--- src/rtl/muldiv_pkg.sv ---
// Shared definitions for the M-extension multiply/divide units.
package muldiv_pkg;

  localparam logic [1:0] OP_MUL    = 2'b00;
  localparam logic [1:0] OP_MULH   = 2'b01;
  localparam logic [1:0] OP_MULHSU = 2'b10;
  localparam logic [1:0] OP_MULHU  = 2'b11;

  localparam int MUL_ITERS  = 11;
  localparam int RADIX_BITS = 3;

  typedef enum logic [1:0] {
    IDLE,
    ITER,
    FIX
  } mul_state_e;

  // Two's-complement magnitude; 0x80000000 maps to itself as an unsigned value.
  function automatic logic [31:0] mag32(input logic [31:0] v, input logic is_signed);
    return (is_signed && v[31]) ? (~v + 32'd1) : v;
  endfunction

endpackage

--- src/rtl/mul_digit_pp.sv ---
// Radix-8 partial product: 3-bit digit times 32-bit value from x1/x2/x4 terms.
module mul_digit_pp (
  input  logic [2:0]  digit,
  input  logic [31:0] x,
  output logic [34:0] pp
);

  always_comb begin
    pp = ({3'b000, x}      & {35{digit[0]}})
       + ({2'b00, x, 1'b0} & {35{digit[1]}})
       + ({1'b0, x, 2'b00} & {35{digit[2]}});
  end

endmodule

--- src/rtl/mul32.sv ---
// Iterative radix-8 RV32M multiplier: magnitude product, then sign fix and half select.
module mul32
  import muldiv_pkg::*;
#(
  parameter bit EARLY_ZERO = 1'b1
) (
  input  logic        clk,
  input  logic        rst,
  input  logic        start,
  input  logic [1:0]  op,
  input  logic [31:0] rs1,
  input  logic [31:0] rs2,
  output logic [31:0] result,
  output logic        busy,
  output logic        done
);

  mul_state_e  state, state_nxt;
  logic [31:0] mcand, mplier;
  logic        neg, op_mul;
  logic [63:0] prod, prod_nxt, fixed;
  logic [3:0]  cnt, k;
  logic [5:0]  shamt;
  logic [34:0] pp;
  logic        rs1_signed, rs2_signed, zero_op;
  logic [31:0] result_d;
  logic        busy_d, done_d;

  assign rs1_signed = (op == OP_MULH) || (op == OP_MULHSU);
  assign rs2_signed = (op == OP_MULH);
  assign zero_op    = EARLY_ZERO && ((rs1 == '0) || (rs2 == '0));

  mul_digit_pp u_pp (
    .digit (mplier[2:0]),
    .x     (mcand),
    .pp    (pp)
  );

  // mplier shifts right each iteration, so its low digit is always digit k.
  assign k        = 4'(MUL_ITERS) - cnt;
  assign shamt    = {1'b0, k, 1'b0} + {2'b00, k};
  assign prod_nxt = prod + (64'(pp) << shamt);
  assign fixed    = neg ? (~prod + 64'd1) : prod;

  always_ff @(posedge clk or posedge rst) begin
    if (rst) state <= IDLE;
    else     state <= state_nxt;
  end

  always_comb begin
    state_nxt = state;
    case (state)
      IDLE:    if (start) state_nxt = ITER;
      ITER:    if (cnt == 4'd1) state_nxt = FIX;
      FIX:     state_nxt = IDLE;
      default: state_nxt = IDLE;
    endcase
  end

  always_comb begin
    busy_d   = busy;
    done_d   = 1'b0;
    result_d = result;
    case (state)
      IDLE: if (start) busy_d = 1'b1;
      FIX: begin
        busy_d   = 1'b0;
        done_d   = 1'b1;
        result_d = op_mul ? fixed[31:0] : fixed[63:32];
      end
      default: ;
    endcase
  end

  // Zero operands take a single all-zero iteration, giving done two edges after accept.
  always_ff @(posedge clk or posedge rst) begin
    if (rst) begin
      mcand  <= '0;
      mplier <= '0;
      neg    <= 1'b0;
      op_mul <= 1'b0;
      prod   <= '0;
      cnt    <= '0;
      result <= '0;
      busy   <= 1'b0;
      done   <= 1'b0;
    end else begin
      result <= result_d;
      busy   <= busy_d;
      done   <= done_d;
      case (state)
        IDLE: if (start) begin
          mcand  <= zero_op ? '0 : mag32(rs1, rs1_signed);
          mplier <= zero_op ? '0 : mag32(rs2, rs2_signed);
          neg    <= (rs1_signed & rs1[31]) ^ (rs2_signed & rs2[31]);
          op_mul <= (op == OP_MUL);
          prod   <= '0;
          cnt    <= zero_op ? 4'd1 : 4'(MUL_ITERS);
        end
        ITER: begin
          prod   <= prod_nxt;
          mplier <= mplier >> RADIX_BITS;
          cnt    <= cnt - 4'd1;
        end
        default: ;
      endcase
    end
  end

endmodule

--- config.mk ---
export PLATFORM = ihp-sg13g2
export DESIGN_NAME = mul32
export DESIGN_NICKNAME = d
export VERILOG_FILES = /design/src/rtl/muldiv_pkg.sv /design/src/rtl/mul_digit_pp.sv /design/src/rtl/mul32.sv
export SDC_FILE = /design/constraint.sdc
export NUM_CORES = 1
export LEC_CHECK = 0
export ABC_CLOCK_PERIOD_IN_PS = 4700
export BUFFER_PORTS_ARGS = -buffer_cell sg13g2_buf_2
export CORE_MARGIN = 20
export CORE_UTILIZATION = 50
export CTS_BUF_LIST = sg13g2_buf_4 sg13g2_buf_8
export DETAILED_ROUTE_END_ITERATION = 8
export GPL_TIMING_DRIVEN = 1
export PLACE_DENSITY = 0.69
export SETUP_SLACK_MARGIN = 0.02
export SYNTH_ARGS = -nofsm -noshare
export SYNTH_HDL_FRONTEND = slang
export SYNTH_SLANG_ARGS = --single-unit
--- constraint.sdc ---
create_clock -name clk -period 4.7 [get_ports clk]
set_input_delay 0.47 -clock clk [delete_from_list [all_inputs] [get_ports clk]]
set_output_delay 0.47 -clock clk [all_outputs]
set_load 0.005 [all_outputs]
==> results_dict.tcl, run 1 <==
set metrics [dict create \
    outcome "finished with violations" \
    failed_checks "max-fanout violations, negative setup slack" \
    setup_viol 29 \
    cts-root-to-sink-buffers 3 \
    gp_congestion 0.6794 \
    worst_slew_pin_slew_ps 426.4 \
    drv_cap 0 \
    clock_tree.root_cell "buf_8" \
    grt_setup_unrepaired "yes" \
    r2r_setup_slack_ps -560 \
    finalWorstPathRequiredPeriod_ps 5256 \
    vias_per_cell 6.538 \
    critPathRequiredTime_ps 4920 \
    die-area_um2 111700 \
    area_growth_pct 23.05 \
    wl_metal2_mm 55.94 \
    final_antenna_net_count 0 \
    synth_sequential_area_ratio_pct 19.24 \
    coreArea_um2 85500 \
    chipHeight_um 334.3 \
    die-width_um 334.3 \
    total_standard_cell_area_after_synthesis_um2 43300 \
    postSynthRegisterBits 170 \
    detailroute.via_count 31790 \
    fin_util_pct 62.31 \
    wirelength_mm 129.8 \
    critical_path.slowest_cell "nor4_2" \
    worstSetupPathType "reg -> reg" \
    period_share_pct 111.8 \
    critPathArrivalTime_ps 5470 \
    htreeDepth 5 \
    ff_latch_area_um2 8335 \
    clock_sink_count 170 \
    grt_start_max_net_pins 17 \
    layout.filler_cells 4900 \
    hold_violations 0 \
    yosysWarningCount 1 \
    cp_max_fanout 8 \
    critPathMaxStageDelay_ps 260 \
    cts-hold-fix-buffers 0 \
    relSlewSlack_pct 82.99 \
    timing.hold.worst.class "reg -> reg" \
    worst_setup_path_end_kind "flop" \
    number_of_max_fanout_violations_in_the_final_report 1 \
    nNetsFinal 4924 \
    timing.final.ws_setup_ps -555.7 \
    tritoncts "done" \
    worstSetupStartpointType "flop" \
    route.metal4.wl_mm 17.49 \
    grt-ovfl-total 0 \
    synth_cell_type_count 39 \
    wl_per_cell_um 26.70 \
    hold_ws_ps 281.3 \
    syn_area_per_cell_um2 11.50 \
    antenna_found_initial 0 \
    num_io_pins 103 \
    multiInputGateArea_um2 30710 \
    grt_pass1_wl_mm 192.8 \
    final_layout_size_suffix_gt1_share_pct 10.90 \
    dr.pass1.iters 5 \
    placement.io_buffers 102 \
    cts.reportedPaths.clkPinSlew_ps 30 \
    cts_made_buffers 49 \
    hpwlAfterDp_mm 105.5 \
    syn_nets 3835 \
    clk_latency_ps 360 \
    floorplan.initialDensity_pct 50.64 \
    tapCellCount 0 \
    rows 77 \
    grtUsageTotal_pct 14.52 \
    via_count_of_the_first_global_routing_pass 28970 \
    skew_ps 38.56 \
    detail_route.drc_violations 0 \
    netlist_instances 3766 \
    detail_route.iter0.violations 2903 \
    max_clock_freq_mhz 190.3 \
    slew_violations 0 \
    antenna-diode-count 0 \
    route.metal3.wl_mm 55.63 \
    critPathMostFrequentCell "buf_1" \
]
==> through the flow <==
step	setup slack (ps)	area [µm²]	setup TNS [ps]	instances
2_1_floorplan	207.2	43300	0	3766
3_3_place_gp	-238.8	49480	-1096	4583
3_5_place_dp	-355.7	49480	-2828	4583
4_1_cts	-219.2	52240	-2018	4789
5_1_grt	-889.6	53280	-19640	4863
6_report	-555.7	53280	-8777	4863
==> layout by cell type (no fill, tap or decap), types with 91 or more instances in the layout <==
master | netlist | layout
a21o_1 | 113 | 110
and2_1 | 96 | 92
buf_2 | 71 | 272
buf_1 | 365 | 1187
xor2_1 | 101 | 101
a21oi_1 | 194 | 168
nand3_1 | 91 | 91
xnor2_1 | 181 | 181
nand2_1 | 540 | 509
o21ai_1 | 479 | 479
a22oi_1 | 112 | 112
nor3_1 | 173 | 165
a221oi_1 | 118 | 118
inv_1 | 90 | 100
nor2_1 | 305 | 295
dfrbpq_1 | 170 | 166
==> final timing paths <==
| kind | from | depth (start not counted) | to |
|---|---|---|---|
| hold / removal | result[12]$_DFFE_PP0P_ | 2 | result[12]$_DFFE_PP0P_ |
| setup reg to reg | mplier[2]$_DFFE_PP0P_ | 39 | prod[61]$_DFFE_PP0P_ |
| max in group asynchronous | rst | 6 | mplier[13]$_DFFE_PP0P_ |
| setup / recovery | mplier[2]$_DFFE_PP0P_ | 39 | prod[61]$_DFFE_PP0P_ |
| hold reg to reg | result[12]$_DFFE_PP0P_ | 2 | result[12]$_DFFE_PP0P_ |
| min in group asynchronous | rst | 2 | result[6]$_DFFE_PP0P_ |
==> state kept, by name, summed over array words and instances, names as in the netlist <==
register	count
mcand	32
result	32
state	2
done	1
cnt	4
neg	1
busy	1
op_mul	1
mplier	32
prod	64
==> per-layer routing <==
metal	part of all wire [%]	GRT usage, %	vias up
Metal5	0.59	0	-
Metal4	13	2.280	102
Metal3	43	22.85	2118
Metal2	43	34.33	14290
Metal1	-	-	15280
==> logic make-up after synthesis <==
logic type	after synthesis	share of synthesized area, %
flip-flops	170	19.24
AND/OR/NAND/NOR	1657	33.31
XOR/XNOR	282	9.455
AO/OA/AOI/OAI	1024	24.45
multiplexers	54	2.586
buffers and inverters	579	10.96
==> worst max-delay path, delay by kind of cell (launching register included) <==
kind,cells,cell delay [ps]
AO/OA/AOI/OAI,14,1790
buffers and inverters,12,1290
flip-flops,1,190
XOR/XNOR,5,740
AND/OR/NAND/NOR,8,1110
==> area by class of cell <==
type | count | area share (%)
Sequential cell | 170 | 15.65
Multi-Input combinational cell | 3017 | 57.65
Inverter | 90 | 0.9195
Clock inverter | 10 | 0.1022
Timing Repair Buffer | 1527 | 23.52
Clock buffer | 49 | 2.169
==> cells in the mapped netlist (all sizes together) <==
cell / number / area share (%)
inv: 90 / 1.1
o21ai: 479 / 10
or3: 28 / 0.82
nor2b: 49 / 1.0
nand2b: 91 / 1.9
or2: 60 / 1.3
mux2: 47 / 2.0
nand4: 59 / 1.5
dfrbpq: 170 / 19
nand2: 548 / 9.3
or4: 23 / 0.77
nand3b: 34 / 1.0
a221oi: 118 / 4.0
mux4: 7 / 0.62
nor2: 310 / 5.2
and3: 20 / 0.59
nand3: 91 / 1.9
nor3: 174 / 3.7
xnor2: 181 / 6.1
and4: 30 / 1.0
a22oi: 112 / 2.8
a21oi: 199 / 4.2
buf: 489 / 9.8
xor2: 101 / 3.4
a21o: 116 / 3.4
and2: 96 / 2.0
nor4: 44 / 1.4
==> what timing repair did <==
item | CTS | global route
resized for setup | 85 | 96
setup buffers | 149 | 112
pin swaps | 148 | 142
setup endpoints to repair | 25 | 39
Power of run 1 is not shown: default switching activity piles up to over one toggle a cycle in this logic, so the estimate is an artifact.
==> inputs of run 2 (changes only) <==
--- a/config.mk
+++ b/config.mk
@@ -5,6 +5,7 @@
 export SDC_FILE = /design/constraint.sdc
 export NUM_CORES = 1
 export LEC_CHECK = 0
+export ABC_AREA = 1
 export ABC_CLOCK_PERIOD_IN_PS = 4700
 export BUFFER_PORTS_ARGS = -buffer_cell sg13g2_buf_2
 export CORE_MARGIN = 20
@@ -12,7 +13,7 @@
 export CTS_BUF_LIST = sg13g2_buf_4 sg13g2_buf_8
 export DETAILED_ROUTE_END_ITERATION = 8
 export GPL_TIMING_DRIVEN = 1
-export PLACE_DENSITY = 0.69
+export PLACE_DENSITY = 0.7
 export SETUP_SLACK_MARGIN = 0.02
 export SYNTH_ARGS = -nofsm -noshare
 export SYNTH_HDL_FRONTEND = slang
==> results_dict.tcl, run 2 <==
set metrics [dict create \
    synth_sequential_area_ratio_pct 26.13 \
    detail_route.iter0.violations 2309 \
    htreeDepth 5 \
    failed_checks "max-fanout violations, negative setup slack" \
    worstSetupStartpointType "flop" \
    total_standard_cell_area_after_synthesis_um2 31880 \
    grt-ovfl-total 0 \
    wl_metal2_mm 44.00 \
    grt_setup_unrepaired "yes" \
    critPathMaxStageDelay_ps 230 \
    most_common_cell_after_layout_fill_and_taps_aside "buf_1" \
    route.metal3.wl_mm 38.46 \
    cts-hold-fix-buffers 0 \
    worst_setup_path_end_kind "flop" \
    relSlewSlack_pct 81.85 \
    num_io_pins 103 \
    grt_start_max_net_pins 17 \
    tapCellCount 0 \
    critPathRequiredTime_ps 4890 \
    final_antenna_net_count 0 \
    synthXorXnorAreaFrac_pct 7.103 \
    largest-register "prod" \
    yosysWarningCount 1 \
    tritoncts "done" \
    coreArea_um2 62870 \
    largest_reg_flops 64 \
    wirelength_mm 101.8 \
    yosys-top-cells-count "nand2_1 (621), nand3_1 (355), o21ai_1 (289)" \
    skew_ps 17.65 \
    synth_top_cell_area_share_pct 26.13 \
    cts.reportedPaths.clkPinSlew_ps 40 \
    detail_route.drc_violations 0 \
    ys_top_cells_by_area "dfrbpq_1 (26%), nand2_1 (14%), nand3_1 (10%), o21ai_1 (8.2%), nor2_1 (6.1%)" \
    grtUsageTotal_pct 14.85 \
    dr.pass1.iters 5 \
    outcome "finished with violations" \
    postSynth.topFlopCell "dfrbpq_1" \
    rows 66 \
    final_layout_size_suffix_gt1_share_pct 12.21 \
    synth_most_common_cell "nand2_1" \
    gp_congestion 0.5857 \
    nNetsFinal 4353 \
    area_growth_pct 37.52 \
    hpwlAfterDp_mm 65.56 \
    hold_violations 0 \
    critPathArrivalTime_ps 6360 \
    setup_viol 53 \
    floorplan.initialDensity_pct 50.71 \
    syn_area_per_cell_um2 11.08 \
    clock_tree.root_cell "buf_8" \
    critPathTopFamily "buffers and inverters" \
    number_of_max_fanout_violations_in_the_final_report 1 \
    postSynthRegisterBits 170 \
    chipHeight_um 292.5 \
    synth.mux.area_fraction_pct 0.05692 \
    via_count_of_the_first_global_routing_pass 24260 \
    antenna_found_initial 0 \
    wl_per_cell_um 23.71 \
    drv_cap 0 \
    synth_cell_type_count 36 \
    detailroute.via_count 26100 \
    fin_util_pct 69.73 \
    timing.final.ws_setup_ps -1473 \
    yosysTopAreaCell "dfrbpq_1" \
    critical_path.slowest_cell "dfrbpq_2" \
    route.metal4.wl_mm 18.68 \
    synth_compound_area_share_pct 18.11 \
    placement.io_buffers 102 \
    dr.max_layer_used "Metal5" \
    die-area_um2 85560 \
    synth_simple_gate_area_share_pct 37.67 \
    max_clock_freq_mhz 162.0 \
    netlist_instances 2877 \
    worst_slew_pin_slew_ps 455.2 \
    clk_latency_ps 330 \
    cts_made_buffers 49 \
    cp_max_fanout 6 \
    clock_sink_count 170 \
    critPathMostFrequentCell "buf_1" \
    worstSetupPathType "reg -> reg" \
    grt_pass1_wl_mm 152.5 \
    cts-root-to-sink-buffers 3 \
    synth_comb_area_leader "simple AND/OR/NAND/NOR gates" \
    timing.hold.worst.class "reg -> reg" \
    finalWorstPathRequiredPeriod_ps 6173 \
    most-common-layout-cells "buf_1 (1350), nand2_1 (477), nand3_1 (355), o21ai_1 (289), inv_1 (288)" \
    die-width_um 292.5 \
    vias_per_cell 6.078 \
    cp.buffers_inverters 48 \
    period_share_pct 131.3 \
    slew_violations 0 \
    syn_nets 2946 \
]
run 2: worst paths after layout:
check,start,cells after the start,slack [ps],end
worst max register to register,mplier[0]$_DFFE_PP0P_,70,-1470,prod[12]$_DFFE_PP0P_
worst min-delay path,result[22]$_DFFE_PP0P_,2,290,result[22]$_DFFE_PP0P_
max in group asynchronous,rst,6,3090,prod[37]$_DFFE_PP0P_
worst max-delay path,mplier[0]$_DFFE_PP0P_,70,-1470,prod[12]$_DFFE_PP0P_
worst min register to register,result[22]$_DFFE_PP0P_,2,290,result[22]$_DFFE_PP0P_
min in group asynchronous,rst,2,510,prod[63]$_DFFE_PP0P_
run 2: metal layers:
| layer | GRT usage [%] | vias to the layer above |
|---|---|---|
| Metal1 | - | 12360 |
| Metal2 | 35.64 | 11360 |
| Metal3 | 20.72 | 2256 |
| Metal4 | 5.172 | 120 |
| Metal5 | 0.03620 | - |
run 2: cell type report:
cell class	instances	area [µm²]
antenna	2	10.89
clock buffer	49	1156
clock inverter	10	54.43
timing repair buffer	1519	11570
multi-input combinational	2226	20900
fill	3092	19030
sequential	170	8334
inverter	318	1818
run 2: cell families after synthesis:
kind of cell	after synthesis
buffers and inverters	481
flip-flops	170
XOR/XNOR	156
AO/OA/AOI/OAI	599
multiplexers	1
AND/OR/NAND/NOR	1470
run 2: through the flow:
step | setup TNS [ps] | setup WS (ps) | hold slack (ps) | instances | instance area, µm²
detailed placement | -12030 | -700.4 | 281.5 | 3735 | 38090
global placement | -5698 | -438.6 | 278.8 | 3735 | 38090
CTS | -11470 | -483.0 | 289.8 | 4290 | 43310
floorplan | -2308 | -474.0 | 267.6 | 2877 | 32090
global route | -58850 | -1730 | 276.1 | 4292 | 43830
finish | -40760 | -1473 | 286.6 | 4294 | 43840
run 2: timing repair:
action / 4_1_cts / 5_1_grt
pin swaps: 66 / 80
gates resized for setup: 102 / 123
setup buffers: 504 / 250
endpoints found under the setup margin: 34 / 60
run 2: worst min-delay path: stages, from the launching register on:
cell      delay [ps]
dfrbpq_1         170
nand2_1           40
o21ai_1           40
Power of run 2 is left out for the same reason.
==> inputs of run 3 (changes only) <==
--- a/config.mk
+++ b/config.mk
@@ -13,8 +13,10 @@
 export CTS_BUF_LIST = sg13g2_buf_4 sg13g2_buf_8
 export DETAILED_ROUTE_END_ITERATION = 8
 export GPL_TIMING_DRIVEN = 1
+export MAX_ROUTING_LAYER = Metal4
 export PLACE_DENSITY = 0.7
 export SETUP_SLACK_MARGIN = 0.02
 export SYNTH_ARGS = -nofsm -noshare
 export SYNTH_HDL_FRONTEND = slang
+export SYNTH_HIERARCHICAL = 1
 export SYNTH_SLANG_ARGS = --single-unit
==> results_dict.tcl, run 3 <==
set metrics [dict create \
    outcome "finished with violations" \
    failed_checks "max-fanout violations, negative setup slack" \
    relSlewSlack_pct 75.99 \
    detail_route.drc_violations 0 \
    cts-hold-fix-buffers 0 \
    number_of_max_fanout_violations_in_the_final_report 1 \
    dr.pass1.iters 5 \
    worstSetupStartpointType "flop" \
    detailroute.via_count 21180 \
    grt_setup_unrepaired "yes" \
    placement.io_buffers 102 \
    cts_made_buffers 49 \
    most-common-layout-cells "buf_1 (850), nand2_1 (487), o21ai_1 (366), inv_1 (301), nor2_1 (267)" \
    finalWorstPathRequiredPeriod_ps 5132 \
    most_common_cell_after_layout_fill_and_taps_aside "buf_1" \
    synth_cell_type_count 33 \
    hold_violations 0 \
    yosys-top-cells-count "nand2_1 (582), o21ai_1 (366), inv_1 (298)" \
    syn_area_per_cell_um2 11.12 \
    area_growth_pct 27.48 \
    gp_congestion 0.6486 \
    hold_ws_ps 288.8 \
    total_standard_cell_area_after_synthesis_um2 31000 \
    coreArea_um2 61090 \
    postSynthRegisterBits 170 \
    nNetsFinal 3763 \
    hpwlAfterDp_mm 61.02 \
    clk_latency_ps 310 \
    num_io_pins 103 \
    rows 65 \
    critPathRequiredTime_ps 4890 \
    final_antenna_net_count 0 \
    clock_tree.root_cell "buf_8" \
    yosysWarningCount 4 \
    antenna_found_initial 0 \
    via_count_of_the_first_global_routing_pass 19940 \
    finish.instance_area_um2 39510 \
    critical_path.slowest_cell "dfrbpq_2" \
    largest-register "prod" \
    synth_most_common_cell "nand2_1" \
    period_share_pct 109.2 \
    cts.reportedPaths.clkPinSlew_ps 30 \
    clock_sink_count 170 \
    synth_top_cell_area_share_pct 26.87 \
    yosysTopAreaCell "dfrbpq_1" \
    syn_nets 2857 \
    grt_start_max_net_pins 17 \
    critPathArrivalTime_ps 5320 \
    wirelength_mm 76.59 \
    drv_cap 0 \
    slew_violations 0 \
    detail_route.iter0.violations 1294 \
    tritoncts "done" \
    tapCellCount 0 \
    final_layout_size_suffix_gt1_share_pct 13.26 \
    wl_per_cell_um 20.69 \
    cp_max_fanout 6 \
    die-area_um2 83510 \
    timing.hold.worst.class "reg -> reg" \
    setup_viol 27 \
    skew_ps 12.64 \
    largest_reg_flops 64 \
    vias_per_cell 5.720 \
    placed_inst_area_um2 36480 \
    die-width_um 289.0 \
    critPathMostFrequentCell "nand2_2" \
    postSynth.topFlopCell "dfrbpq_1" \
    worstSetupPathType "reg -> reg" \
    worst_slew_pin_slew_ps 602.1 \
    grt-ovfl-total 0 \
    htreeDepth 5 \
    grt_pass1_wl_mm 119.3 \
    critPathMaxStageDelay_ps 250 \
    grtUsageTotal_pct 15.97 \
    netlist_instances 2788 \
    chipHeight_um 289.0 \
    max_clock_freq_mhz 194.9 \
    synth_sequential_area_ratio_pct 26.87 \
    antenna-diode-count 0 \
    floorplan.initialDensity_pct 50.74 \
    ys_top_cells_by_area "dfrbpq_1 (27%), nand2_1 (14%), o21ai_1 (11%), nor2_1 (6.8%), a21oi_1 (6.0%)" \
    cts-root-to-sink-buffers 3 \
    timing.final.ws_setup_ps -431.8 \
    worst_setup_path_end_kind "flop" \
]
run 3: changes by cell type in the layout (fill, tap and decap cells not counted), sizes merged, moves of 12 or more:
cell / delta
a21o: -22
a21oi: +23
buf: -522
inv: -12
mux2: +35
nand2: +20
nand2b: +45
nand3: -262
nor2: +24
nor2b: +15
nor3: -13
o21ai: +77
run 3: logic make-up after synthesis:
logic type                synth area share [%]
xor gates and xnor gates                 7.166
and+or+nand+nor                          33.97
DFF                                      26.87
buffers and inverters                    8.916
AOI/OAI and AO/OA                        20.97
muxes                                    2.108
run 3: final cells by class:
type / instances / area, µm²
Clock buffer: 49 / 1156
Sequential cell: 170 / 8337
Inverter: 306 / 1693
Clock inverter: 10 / 54.43
Multi-Input combinational cell: 2170 / 20620
Fill cell: 3361 / 21580
Timing Repair Buffer: 997 / 7653
run 3: final timing paths:
check | from | end | slack, ps | cells past startpoint
min | prod[23]$_DFFE_PP0P_ | prod[23]$_DFFE_PP0P_ | 290 | 2
max reg2reg | mplier[0]$_DFFE_PP0P_ | prod[63]$_DFFE_PP0P_ | -430 | 72
min reg2reg | prod[23]$_DFFE_PP0P_ | prod[23]$_DFFE_PP0P_ | 290 | 2
max | mplier[0]$_DFFE_PP0P_ | prod[63]$_DFFE_PP0P_ | -430 | 72
min in group asynchronous | rst | prod[34]$_DFFE_PP0P_ | 480 | 2
max in group asynchronous | rst | mcand[29]$_DFFE_PP0P_ | 3020 | 7
run 3: worst max-delay path: cells and delay by family (launching register included):
family                    cells  cell delay (ps)
xor gates and xnor gates      1              100
and+or+nand+nor              55             3300
DFF                           1              250
AOI/OAI and AO/OA             6              560
muxes                         2              280
buffers and inverters         8              530
run 3: routing by layer:
layer / global-route usage (%) / vias up / part of all wire [%] / wire length [µm]
Metal1: - / 11010 / - / -
Metal2: 28.79 / 9273 / 51 / 38790
Metal3: 17.68 / 898 / 41 / 31660
Metal4: 0.9640 / 0 / 8.0 / 6129
Metal5: - / - / 0 / 0
run 3: repair_timing:
| item | 4_1_cts | 5_1_grt |
|---|---|---|
| setup buffers | 92 | 65 |
| endpoints found under the setup margin | 31 | 55 |
| pin swaps | 29 | 55 |
| gates resized for setup | 58 | 122 |
run 3: per-stage QoR:
step,utilization [%],std cells,setup TNS [ps],setup slack (ps)
6_report,64.68,3702,-5960,-431.8
3_5_place_dp,59.71,3496,-6053,-518.3
3_3_place_gp,59.71,3496,-2066,-285.8
5_1_grt,64.68,3702,-21600,-887.9
4_1_cts,63.20,3647,-2756,-367.8
2_1_floorplan,-,2788,0,16.02
Power of run 3 is left out for the same reason.
